`config.mk`:
```
export PLATFORM = ihp-sg13g2
export DESIGN_NAME = shoe_controller
export DESIGN_NICKNAME = d
export VERILOG_FILES = /design/src/rtl/shoe_controller.sv
export SDC_FILE = /design/constraint.sdc
export NUM_CORES = 1
export LEC_CHECK = 0
export BUFFER_PORTS_ARGS = -buffer_cell sg13g2_buf_4
export CORE_MARGIN = 24
export CORE_UTILIZATION = 35
export CTS_CLUSTER_DIAMETER = 80
export CTS_CLUSTER_SIZE = 7
export DETAILED_ROUTE_END_ITERATION = 10
export GPL_TIMING_DRIVEN = 1
export PLACE_DENSITY = 0.52
export REMOVE_ABC_BUFFERS = 1
export SETUP_SLACK_MARGIN = 0.05
export SYNTH_ARGS = -nofsm -noshare
export SYNTH_HDL_FRONTEND = slang
export SYNTH_SLANG_ARGS = --single-unit
export TNS_END_PERCENT = 30
```
`constraint.sdc`:
```
create_clock -name slow_clock -period 4.9 [get_ports slow_clock]
set_input_delay 0.245 -clock slow_clock [delete_from_list [all_inputs] [get_ports slow_clock]]
set_output_delay 0.245 -clock slow_clock [all_outputs]
set_load 0.01 [all_outputs]
```
`src/rtl/shoe_controller.sv`:
```
// rtl/shoe_controller.sv - card-shoe rank counters and round-robin draw arbiter
// Serves one card per grant from the ranks still left in a DECKS-deck shoe.
module shoe_controller #(
  parameter int DECKS        = 1,
  parameter int RESHUFFLE_AT = 6
) (
  input  logic       slow_clock,
  input  logic       resetb,
  input  logic [3:0] seed_rank,
  input  logic       req_p,
  input  logic       req_d,
  input  logic       round_start,
  output logic [3:0] card_out,
  output logic       ack_p,
  output logic       ack_d,
  output logic [8:0] cards_left,
  output logic       busy,
  output logic       shuffling
);

  typedef enum logic [1:0] {
    S_IDLE    = 2'd0,
    S_SEARCH  = 2'd1,
    S_ACK     = 2'd2,
    S_SHUFFLE = 2'd3
  } state_t;

  localparam logic [5:0] LP_RANK_FULL = 6'(4 * DECKS);
  localparam logic [8:0] LP_SHOE_FULL = 9'(52 * DECKS);
  localparam logic [8:0] LP_RESHUF    = 9'(RESHUFFLE_AT);

  state_t     r_state;
  state_t     w_state_nxt;
  logic [5:0] r_cnt [1:13];
  logic [8:0] r_cards_left;
  logic [3:0] r_cand;
  logic [3:0] r_idx;
  logic [3:0] r_card_out;
  logic       r_who;   // 0 = player, 1 = dealer
  logic       r_last;  // side granted most recently

  logic       w_any_req;
  logic       w_cand_hit;
  logic       w_who_nxt;
  logic [3:0] w_seed_norm;

  assign w_any_req   = req_p | req_d;
  assign w_cand_hit  = (r_cnt[r_cand] != 6'd0);
  assign w_seed_norm = ((seed_rank == 4'd0) || (seed_rank > 4'd13)) ? 4'd1 : seed_rank;
  assign w_who_nxt   = (req_p && req_d) ? ~r_last : req_d;

  always_ff @(posedge slow_clock or negedge resetb) begin
    if (!resetb) begin
      r_state <= S_IDLE;
    end else begin
      r_state <= w_state_nxt;
    end
  end

  always_comb begin
    w_state_nxt = r_state;
    case (r_state)
      S_IDLE: begin
        if (round_start && (r_cards_left < LP_RESHUF)) begin
          w_state_nxt = S_SHUFFLE;
        end else if (w_any_req && (r_cards_left == 9'd0)) begin
          w_state_nxt = S_SHUFFLE;
        end else if (w_any_req) begin
          w_state_nxt = S_SEARCH;
        end
      end
      S_SEARCH: begin
        if (w_cand_hit) begin
          w_state_nxt = S_ACK;
        end
      end
      S_ACK: begin
        w_state_nxt = S_IDLE;
      end
      S_SHUFFLE: begin
        if (r_idx == 4'd13) begin
          w_state_nxt = S_IDLE;
        end
      end
      default: w_state_nxt = S_IDLE;
    endcase
  end

  always_ff @(posedge slow_clock or negedge resetb) begin
    if (!resetb) begin
      for (int i = 1; i <= 13; i++) begin
        r_cnt[i] <= LP_RANK_FULL;
      end
      r_cards_left <= LP_SHOE_FULL;
      r_cand       <= 4'd1;
      r_idx        <= 4'd1;
      r_card_out   <= 4'd0;
      r_who        <= 1'b0;
      r_last       <= 1'b1;
    end else begin
      case (r_state)
        S_IDLE: begin
          if (w_state_nxt == S_SHUFFLE) begin
            r_idx <= 4'd1;
          end else if (w_state_nxt == S_SEARCH) begin
            r_who  <= w_who_nxt;
            r_cand <= w_seed_norm;
          end
        end
        S_SEARCH: begin
          // Walk ranks upward with wrap until one still has cards.
          if (w_cand_hit) begin
            r_cnt[r_cand] <= r_cnt[r_cand] - 6'd1;
            r_cards_left  <= r_cards_left - 9'd1;
            r_card_out    <= r_cand;
          end else begin
            r_cand <= (r_cand == 4'd13) ? 4'd1 : r_cand + 4'd1;
          end
        end
        S_ACK: begin
          r_last <= r_who;
        end
        S_SHUFFLE: begin
          r_cnt[r_idx] <= LP_RANK_FULL;
          r_idx        <= r_idx + 4'd1;
          if (r_idx == 4'd13) begin
            r_cards_left <= LP_SHOE_FULL;
          end
        end
        default: ;
      endcase
    end
  end

  assign card_out   = r_card_out;
  assign cards_left = r_cards_left;
  assign ack_p      = (r_state == S_ACK) && !r_who;
  assign ack_d      = (r_state == S_ACK) && r_who;
  assign busy       = (r_state != S_IDLE);
  assign shuffling  = (r_state == S_SHUFFLE);

endmodule

```
==> impl_metrics.yaml, run 1 <==
synth:
  yosysWarnings: 1
  synthCells: 682
  ys_ff_latch: 103
  ys_types: 39
  netlist_area_mm2: 0.0111
  yosysSeqAreaShare: 0.455
  postSynthAreaPerCell_um2: 16.3
power:
  power.switching_uw: 1480
  p_leak_uw: 1.26
  vdd_drop_max_mv: 3.28
  fin_total_pwr_uw: 3970
  cell_internal_pwr_uw: 2490
  swShare: 0.373
  pwr-share-comb: 0.406
  powerDensity_mw_per_mm2: 341
  power_frac_seq: 0.406
  clkPwrFrac: 0.189
detailed_routing:
  viasPerCell: 7.34
  routed_wl_um: 25000
  num_vias: 5355
  firstDrtPassIters: 4
  drt_iter0_drc: 446
  ant_nets: 0
  wirelength_metal2_um: 12100
  wl_metal3_um: 11700
  dr_wl_metal4_um: 1140
  wire_per_inst_um: 34.2
  route.detailed.drc: 0
sta:
  slew_violations: 0
  post-route-min-period_ps: 2940
  drv_fanout: 1
  setup_viol: 0
  slew_headroom: 0.756
  worstMarginPinSlew_ps: 612
  max_freq_ghz: 0.340
  period_share: 0.600
  rsz0062_at_grt: "no"
  hold_viol: 0
  fin_tns_setup_ps: 0
  clock_skew_ps: 3.89
finish:
  drive_gt1_frac: 0.0781
  fillCellCount: 2009
  n_antenna_cell: 0
  mostFrequentLayoutCell: "o21ai_1"
  most-common-layout-cells: "o21ai_1 (198), dfrbpq_1 (103), buf_1 (64), nand2_1 (58), nand3_1 (43)"
  areaGrowthSynthToFinish_pct: 4.72
  fin_nets: 732
worst_setup_path:
  r2r_start: "r_cand[1]"
  worstPathMaxFanout: 8
  cp-start-kind: "flop"
  required_ps: 5060
  critPathKind: "flop to flop"
  arrival_ps: 3100
  startpoint: "r_cand[1]"
  endpoint_kind: "flop"
clock_tree:
  cts_buffer_depth: 2
  cts_buffers: 17
  cts_resized: 0
  postCtsSetupRepairBufs: 0
  hold_buffers: 0
  clock_latency_ps: 300
  clock-root-buffer: "buf_8"
  htree_levels: 4
  path_clk_slew_ps: 30
  tritoncts: "done"
  cts_num_sinks: 103
outcome:
  violations: "fanout limit"
  run_status: "finished, violations left"
worst_hold_path:
  hp-class: "input pin to flop"
  min-delay-start: "req_d"
global_routing:
  grt_max_degree: 17
  grt_pass1_wl_um: 38400
  track_usage: 0.0665
  grt_pass1_vias: 5403
  antenna_found_initial: 0
  grt_overflow_total: 0
placed_design:
  io_buffers: 25
  place_congestion: 0.499
  dp_hpwl_um: 18900
floorplan:
  io_pins: 26
  rows: 46
  core_area_mm2: 0.0310
  taps: 0
  die_w_um: 226
  floorplan.initialDensity: 0.358
  die_area_mm2: 0.0511
  dieHeight_um: 226
flow_run:
  cap_violations: 0
==> cell usage after synthesis <==
master	instances	share of area
mux2_1	15	0.025
and4_1	5	0.0065
nor2_2	4	0.0039
or3_1	3	0.0034
xor2_1	1	0.0013
nor2b_2	1	0.0011
a221oi_1	6	0.0078
nor4_2	1	0.0020
inv_1	17	0.0083
mux4_1	3	0.010
nand2_1	58	0.038
nor4_1	1	0.00098
and2_1	9	0.0074
xnor2_1	1	0.0013
or2_2	1	0.00098
nand3b_1	14	0.016
nand2_2	4	0.0039
buf_2	9	0.0074
a21oi_1	17	0.014
buf_4	6	0.0078
nand2b_2	2	0.0026
buf_1	26	0.017
or2_1	6	0.0049
a21oi_2	1	0.0013
a21o_1	17	0.019
nor3_2	1	0.0015
nand3_1	43	0.035
buf_16	6	0.025
buf_8	20	0.042
nand4_1	4	0.0039
o21ai_1	198	0.16
dfrbpq_1	103	0.45
nor3_1	9	0.0074
or4_1	1	0.0013
and3_1	5	0.0057
nor2_1	29	0.019
a22oi_1	12	0.012
nor2b_1	14	0.011
nand2b_1	9	0.0074
==> per-stage QoR <==
| step | utilization | instance area (µm²) | hold slack, ps | setup slack [ps] | cells |
|---|---|---|---|---|---|
| 5_1_grt | 0.375 | 11600 | 119 | 1770 | 730 |
| 4_1_cts | 0.375 | 11600 | 109 | 2010 | 730 |
| 3_5_place_dp | 0.350 | 10800 | 281 | 2030 | 704 |
| 2_1_floorplan | - | 10000 | 264 | 1600 | 615 |
| 6_report | 0.375 | 11600 | 135 | 1960 | 730 |
| 3_3_place_gp | 0.350 | 10800 | 276 | 2110 | 704 |
==> final cells by class <==
cell class / instances / area (µm²) / share of cell area
inverters: 17 / 92.5 / 0.00796
multi-input cells: 495 / 4860 / 0.418
repair buffers: 89 / 827 / 0.0712
clock buffers: 17 / 749 / 0.0645
flip-flops and latches: 103 / 5050 / 0.434
clock inverters: 9 / 49.0 / 0.00421
==> worst paths after layout <==
| kind | cells after the start | slack, ps | endpoint |
|---|---|---|---|
| max | 13 | 1960 | r_cnt[28] |
| min in group asynchronous | 1 | 150 | r_cnt[23] |
| min | 3 | 140 | r_who |
| max reg2reg | 13 | 1960 | r_cnt[28] |
| max in group asynchronous | 5 | 3790 | r_cnt[31] |
| min reg2reg | 2 | 290 | card_out[1] |
==> power groups by stage <==
stage	registers (µW)	logic (µW)	clock network (µW)
2_1_floorplan	1630	935	0
3_3_place_gp	1620	1590	0
3_5_place_dp	1620	1590	0
4_1_cts	1610	1600	758
5_1_grt	1630	1780	791
6_report	1610	1610	749
==> metal layers <==
| metal | vias up | track usage | share of wire |
|---|---|---|---|
| Metal5 | - | 0 | 0.0021 |
| Metal4 | 8 | 0 | 0.046 |
| Metal2 | 2578 | 0.159 | 0.49 |
| Metal1 | 2577 | - | - |
| Metal3 | 192 | 0.112 | 0.47 |
==> flip-flops by register name, indices dropped and copies added (netlist names) <==
| signal | flops |
|---|---|
| card_out | 4 |
| r_idx | 4 |
| r_who | 1 |
| r_cand | 4 |
| cards_left | 9 |
| r_last | 1 |
| r_state | 2 |
| r_cnt | 78 |
==> kinds of logic (layout without fill, tap and decap cells) <==
group,after synthesis,after routing,share of synthesized area
xor gates and xnor gates,2,2,0.00262
and+or+nand+nor,224,224,0.184
muxes,18,18,0.0348
DFF,103,103,0.455
buffers and inverters,84,132,0.108
AOI/OAI and AO/OA,251,251,0.216
==> worst max-delay path, stage by stage (launching register included) <==
cell and delay (ps):
dfrbpq_1 350, buf_1 240, buf_1 170, mux2_1 200
nand3_1 60, and4_1 180, and3_1 200, nand4_1 360
nor3_2 210, buf_1 230, buf_1 210, buf_1 210
o21ai_1 120, o21ai_1 60
Power figures use the tool's default switching activity.
==> run 2, diff against run 1 <==
Settings changed: ABC_AREA set to 1, PLACE_DENSITY 0.52 to 0.54.
Clock period 4.9 ns to 2.6 ns, I/O delays scaled along.
==> impl_metrics.yaml, run 2 <==
worst_setup_path:
  cp-start-kind: "flop"
  required_ps: 2780
  critPathKind: "flop to flop"
  cp_cell_sequence: "buf_2 -> nor2_2 -> buf_2 -> nand2_1 -> nand2_1 -> nor2_1 -> nor2_1 -> nor2_1 -> nand2_2 -> nor2_2 -> nand3_1 -> buf_1 -> nor2b_2 -> nand3_1 -> nand2_2 -> inv_4 -> buf_1 -> o21ai_1 -> buf_8 -> nand2_2 -> nand2_1"
  cp_slowest_cell: "dfrbpq_1"
  reg2reg_depth: 21
  r2r_slack_ps: 270
  arrival_ps: 2510
  critPathMaxStageDelay_ps: 240
  worst_r2r_endpoint: "r_cnt[42]"
  endpoint_kind: "flop"
  r2r_start: "r_cand[0]"
  worstPathMaxFanout: 8
power:
  powerDensity_mw_per_mm2: 624
  vdd_drop_max_mv: 9.66
  p_leak_uw: 1.32
  fin_total_pwr_uw: 8190
clock_tree:
  tritoncts: "done"
  cts_buffers: 17
  cts_num_sinks: 103
  cts_buffer_depth: 2
  clock-root-buffer: "buf_8"
  htree_levels: 4
  clock_latency_ps: 310
  path_clk_slew_ps: 30
floorplan:
  core_area_mm2: 0.0334
  taps: 0
  rows: 48
  io_pins: 26
  die_w_um: 233
  dieHeight_um: 233
  die_area_mm2: 0.0542
  floorplan.initialDensity: 0.357
synth:
  synth-main-ff-cell: "dfrbpq_1"
  netlist_area_mm2: 0.0119
  yosysWarnings: 1
  ys_top_cells_by_area: "dfrbpq_1 (42%), nand2_1 (14%), nand2_2 (6.9%)"
  yosysSeqAreaShare: 0.422
  synth.top_cell.area_share: 0.422
  yosysMostFrequentCell: "nand2_1"
  synthCells: 876
  postSynthAreaPerCell_um2: 13.6
  yosys-top-cells-count: "nand2_1 (236), dfrbpq_1 (103), nand2_2 (76)"
  yosysTopAreaCell: "dfrbpq_1"
  ys_types: 29
  ys_ff_latch: 103
finish:
  areaGrowthSynthToFinish_pct: 9.95
  fillCellCount: 2167
  n_antenna_cell: 0
  regMostFlops: "r_cnt"
  fin_nets: 954
  mostFrequentLayoutCell: "nand2_1"
  final_util: 0.393
  largest_reg_flops: 78
  most-common-layout-cells: "nand2_1 (235), dfrbpq_1 (103), inv_1 (84), nand2_2 (77), a22oi_1 (74)"
  drive_gt1_frac: 0.179
worst_hold_path:
  hp-class: "input pin to async pin"
sta:
  period_share: 0.895
  drv_fanout: 1
  slew_headroom: 0.770
  max_freq_ghz: 0.430
  hold_viol: 0
  whs_ps: 40.0
  slew_violations: 0
  worstMarginPinSlew_ps: 576
  setup_viol: 0
  post-route-min-period_ps: 2330
  fin_tns_setup_ps: 0
  clock_skew_ps: 17.9
  rsz0062_at_grt: "yes"
global_routing:
  antenna_found_initial: 0
  track_usage: 0.0679
  grt_pass1_wl_um: 41700
  grt_overflow_total: 0
  grt_max_degree: 17
  grt_pass1_vias: 6075
detailed_routing:
  num_vias: 6004
  viasPerCell: 6.31
  drt_iter0_drc: 338
  firstDrtPassIters: 4
  wire_per_inst_um: 28.9
  routed_wl_um: 27500
  ant_nets: 0
  route.detailed.drc: 0
placed_design:
  dp_hpwl_um: 21300
  io_buffers: 25
  place_congestion: 0.521
outcome:
  run_status: "finished, violations left"
  violations: "fanout limit"
flow_run:
  cap_violations: 0
[run 2: cell types whose count changed in the layout (fill, tap and decap cells not counted), sizes merged, moves of 34 or more]
cell / before / now
inv: 26 / 90
nor2: 33 / 67
nand2b: 11 / 55
nand2: 62 / 312
o21ai: 198 / 56
a22oi: 12 / 74
[run 2: kinds of logic (layout without fill, tap and decap cells)]
group / count (synthesis) / after routing / synth area share
AND/OR/NAND/NOR: 486 / 486 / 0.343
buffers and inverters: 116 / 192 / 0.0858
flip-flops: 103 / 103 / 0.422
XOR/XNOR: 7 / 7 / 0.00851
AO/OA/AOI/OAI: 164 / 164 / 0.140
[run 2: power by group]
part	total [µW]	switching, µW	internal, µW
clock	1420	481	933
sequential	3350	379	2970
combinational	3430	2290	1140
[run 2: through the flow]
stage	setup WS, ps	std cells	instance area [µm²]
final	272	952	13100
after global placement	225	914	12100
after CTS	146	940	12900
after global routing	18.4	952	13100
after floorplan	634	841	11400
after detailed placement	208	914	12100
[run 2: final cells by class]
cell class | count | area, µm² | area share
inverters | 81 | 459 | 0.0349
clock buffers | 17 | 749 | 0.0570
multi-input cells | 657 | 5880 | 0.448
clock inverters | 9 | 49.0 | 0.00373
repair buffers | 85 | 953 | 0.0725
flip-flops and latches | 103 | 5050 | 0.384
[run 2: how the worst max path moves through the flow]
stage	start	cells past startpoint	endpoint	slack [ps]
floorplan	r_cand[1]	15	r_cnt[4]	630
global placement	r_cand[1]	17	r_cnt[51]	230
detailed placement	r_cand[1]	17	r_cnt[53]	210
CTS	r_cand[1]	17	r_cnt[51]	150
global route	r_cand[1]	20	r_cnt[42]	20
finish	r_cand[0]	21	r_cnt[42]	270
[run 2: critical path: cells and delay by family, from the launching register on]
kind / cells / cell delay, ps
buffers and inverters: 6 / 790
AOI/OAI and AO/OA: 1 / 130
and+or+nand+nor: 14 / 1020
DFF: 1 / 240
[run 2: per-layer routing]
layer | wire [µm] | global-route usage | vias to the layer above
Metal5 | 0 | 0 | -
Metal4 | 1170 | 0.00136 | 0
Metal1 | - | - | 3051
Metal3 | 13200 | 0.117 | 149
Metal2 | 13100 | 0.157 | 2804
[run 2: what timing repair did]
item                                    4_1_cts  5_1_grt
resized for setup                             0        3
setup buffers                                 0       11
endpoints found under the setup margin        0       48
hold buffers                                  0        1
endpoints found under the hold margin         0        1
==> run 3, diff against run 2 <==
Settings changed: CORE_MARGIN 24 to unset, PLACE_DENSITY 0.54 to 0.57.
Clock period 2.6 ns to 2.21 ns, I/O delays scaled along.
==> impl_metrics.yaml, run 3 (same netlist as run 2, synthesis figures left out) <==
outcome:
  run_status: "finished, violations left"
  violations: "fanout limit"
sta:
  slew_violations: 0
  fin_tns_setup_ps: 0
  slew_headroom: 0.779
  post-route-min-period_ps: 2000
  rsz0062_at_grt: "no"
  clock_skew_ps: 5.46
  drv_fanout: 1
  setup_viol: 0
  max_freq_ghz: 0.501
  worstMarginPinSlew_ps: 555
  hold_viol: 0
  period_share: 0.904
detailed_routing:
  wire_per_inst_um: 28.5
  firstDrtPassIters: 5
  drt_iter0_drc: 312
  route.detailed.drc: 0
  num_vias: 6009
  routed_wl_um: 27400
  viasPerCell: 6.25
  ant_nets: 0
power:
  fin_total_pwr_uw: 9790
  vdd_drop_max_mv: 38.8
  p_leak_uw: 1.32
  powerDensity_mw_per_mm2: 740
finish:
  final_cells: 962
  drive_gt1_frac: 0.189
  regMostFlops: "r_cnt"
  areaGrowthSynthToFinish_pct: 10.7
  multi_input_area_mm2: 0.00589
  largest_reg_flops: 78
  fin_nets: 964
  mostFrequentLayoutCell: "nand2_1"
  register_area_mm2: 0.00505
  fillCellCount: 2185
  n_antenna_cell: 0
  final_util: 0.395
  most-common-layout-cells: "nand2_1 (236), dfrbpq_1 (99), inv_1 (84), nand2_2 (76), a22oi_1 (74)"
global_routing:
  grt_overflow_total: 0
  grt_max_degree: 17
  track_usage: 0.0757
  grt_pass1_vias: 5955
  antenna_found_initial: 0
  grt_pass1_wl_um: 41300
worst_setup_path:
  endpoint_kind: "flop"
  required_ps: 2400
  critPathKind: "flop to flop"
  arrival_ps: 2180
  worstPathMaxFanout: 8
  cp-start-kind: "flop"
floorplan:
  taps: 0
  dieHeight_um: 220
  floorplan.initialDensity: 0.357
  core_area_mm2: 0.0334
  die_area_mm2: 0.0483
  io_pins: 26
  die_w_um: 220
  rows: 48
clock_tree:
  hold_buffers: 0
  path_clk_slew_ps: 30
  htree_levels: 4
  clock_latency_ps: 300
  cts_num_sinks: 103
  clock-root-buffer: "buf_8"
  cts_buffer_depth: 2
  cts_buffers: 17
  tritoncts: "done"
placed_design:
  dp_hpwl_um: 21100
  place_congestion: 0.489
  io_buffers: 25
  place_inst: 921
worst_hold_path:
  hp-class: "input pin to async pin"
flow_run:
  cap_violations: 0
==> run 3: cell count changes in the layout (fill, tap and decap cells not counted), sizes merged <==
cell	delta
buf	+11
dlygate4sd3	-1
==> run 3: final timing paths <==
kind / from / endpoint / slack, ps / cells after the start
max reg2reg: r_cand[1] / r_cnt[31] / 210 / 16
min in group slow_clock: seed_rank[3] / r_cand[3] / 50 / 3
min: resetb / r_cnt[65] / 20 / 1
max: r_cand[1] / r_cnt[31] / 210 / 16
min reg2reg: r_last / r_last / 300 / 2
max in group asynchronous: resetb / r_cnt[40] / 1470 / 4
==> run 3: repair_timing <==
item / CTS / global route
hold endpoints to repair: 0 / 0
endpoints found under the setup margin: 18 / 92
setup buffers: 1 / 14
pin swaps: 0 / 7
resized for setup: 1 / 12
==> run 3: where the power goes <==
part | internal (µW) | switching, µW
Clock | 1100 | 578
Sequential | 3490 | 436
Combinational | 1450 | 2740
==> run 3: through the flow <==
step                cell area [µm²]  hold slack [ps]  worst slack [ps]
finish                        13200             21.4               212
global route                  13200             1.38              40.2
CTS                           13100             10.9              27.5
detailed placement            12200              293              10.7
global placement              12200              288              46.6
floorplan                     11400              208               244
==> run 3: routing by layer <==
metal	global-route usage	wire, µm
Metal2	0.173	13200
Metal3	0.132	13400
Metal5	0	4
Metal4	0.00200	879
==> run 3: final cells by class <==
class / instances / area share
Clock buffer: 17 / 0.0567
Clock inverter: 9 / 0.00370
Inverter: 81 / 0.0347
Multi-Input combinational cell: 657 / 0.445
Sequential cell: 103 / 0.382
Timing Repair Buffer: 95 / 0.0777
==> run 3: critical path: stages (launching register included) <==
cell	delay [ps]
dfrbpq_2	240
buf_1	120
nand2_2	120
nor2_1	190
nand2b_1	130
o21ai_1	60
nor2_1	70
nand2_1	50
nor2_2	60
nand3_1	70
nor2b_2	40
nand3_1	60
nand2_2	100
buf_2	160
a21oi_1	260
nand2b_1	110
nand2_1	50
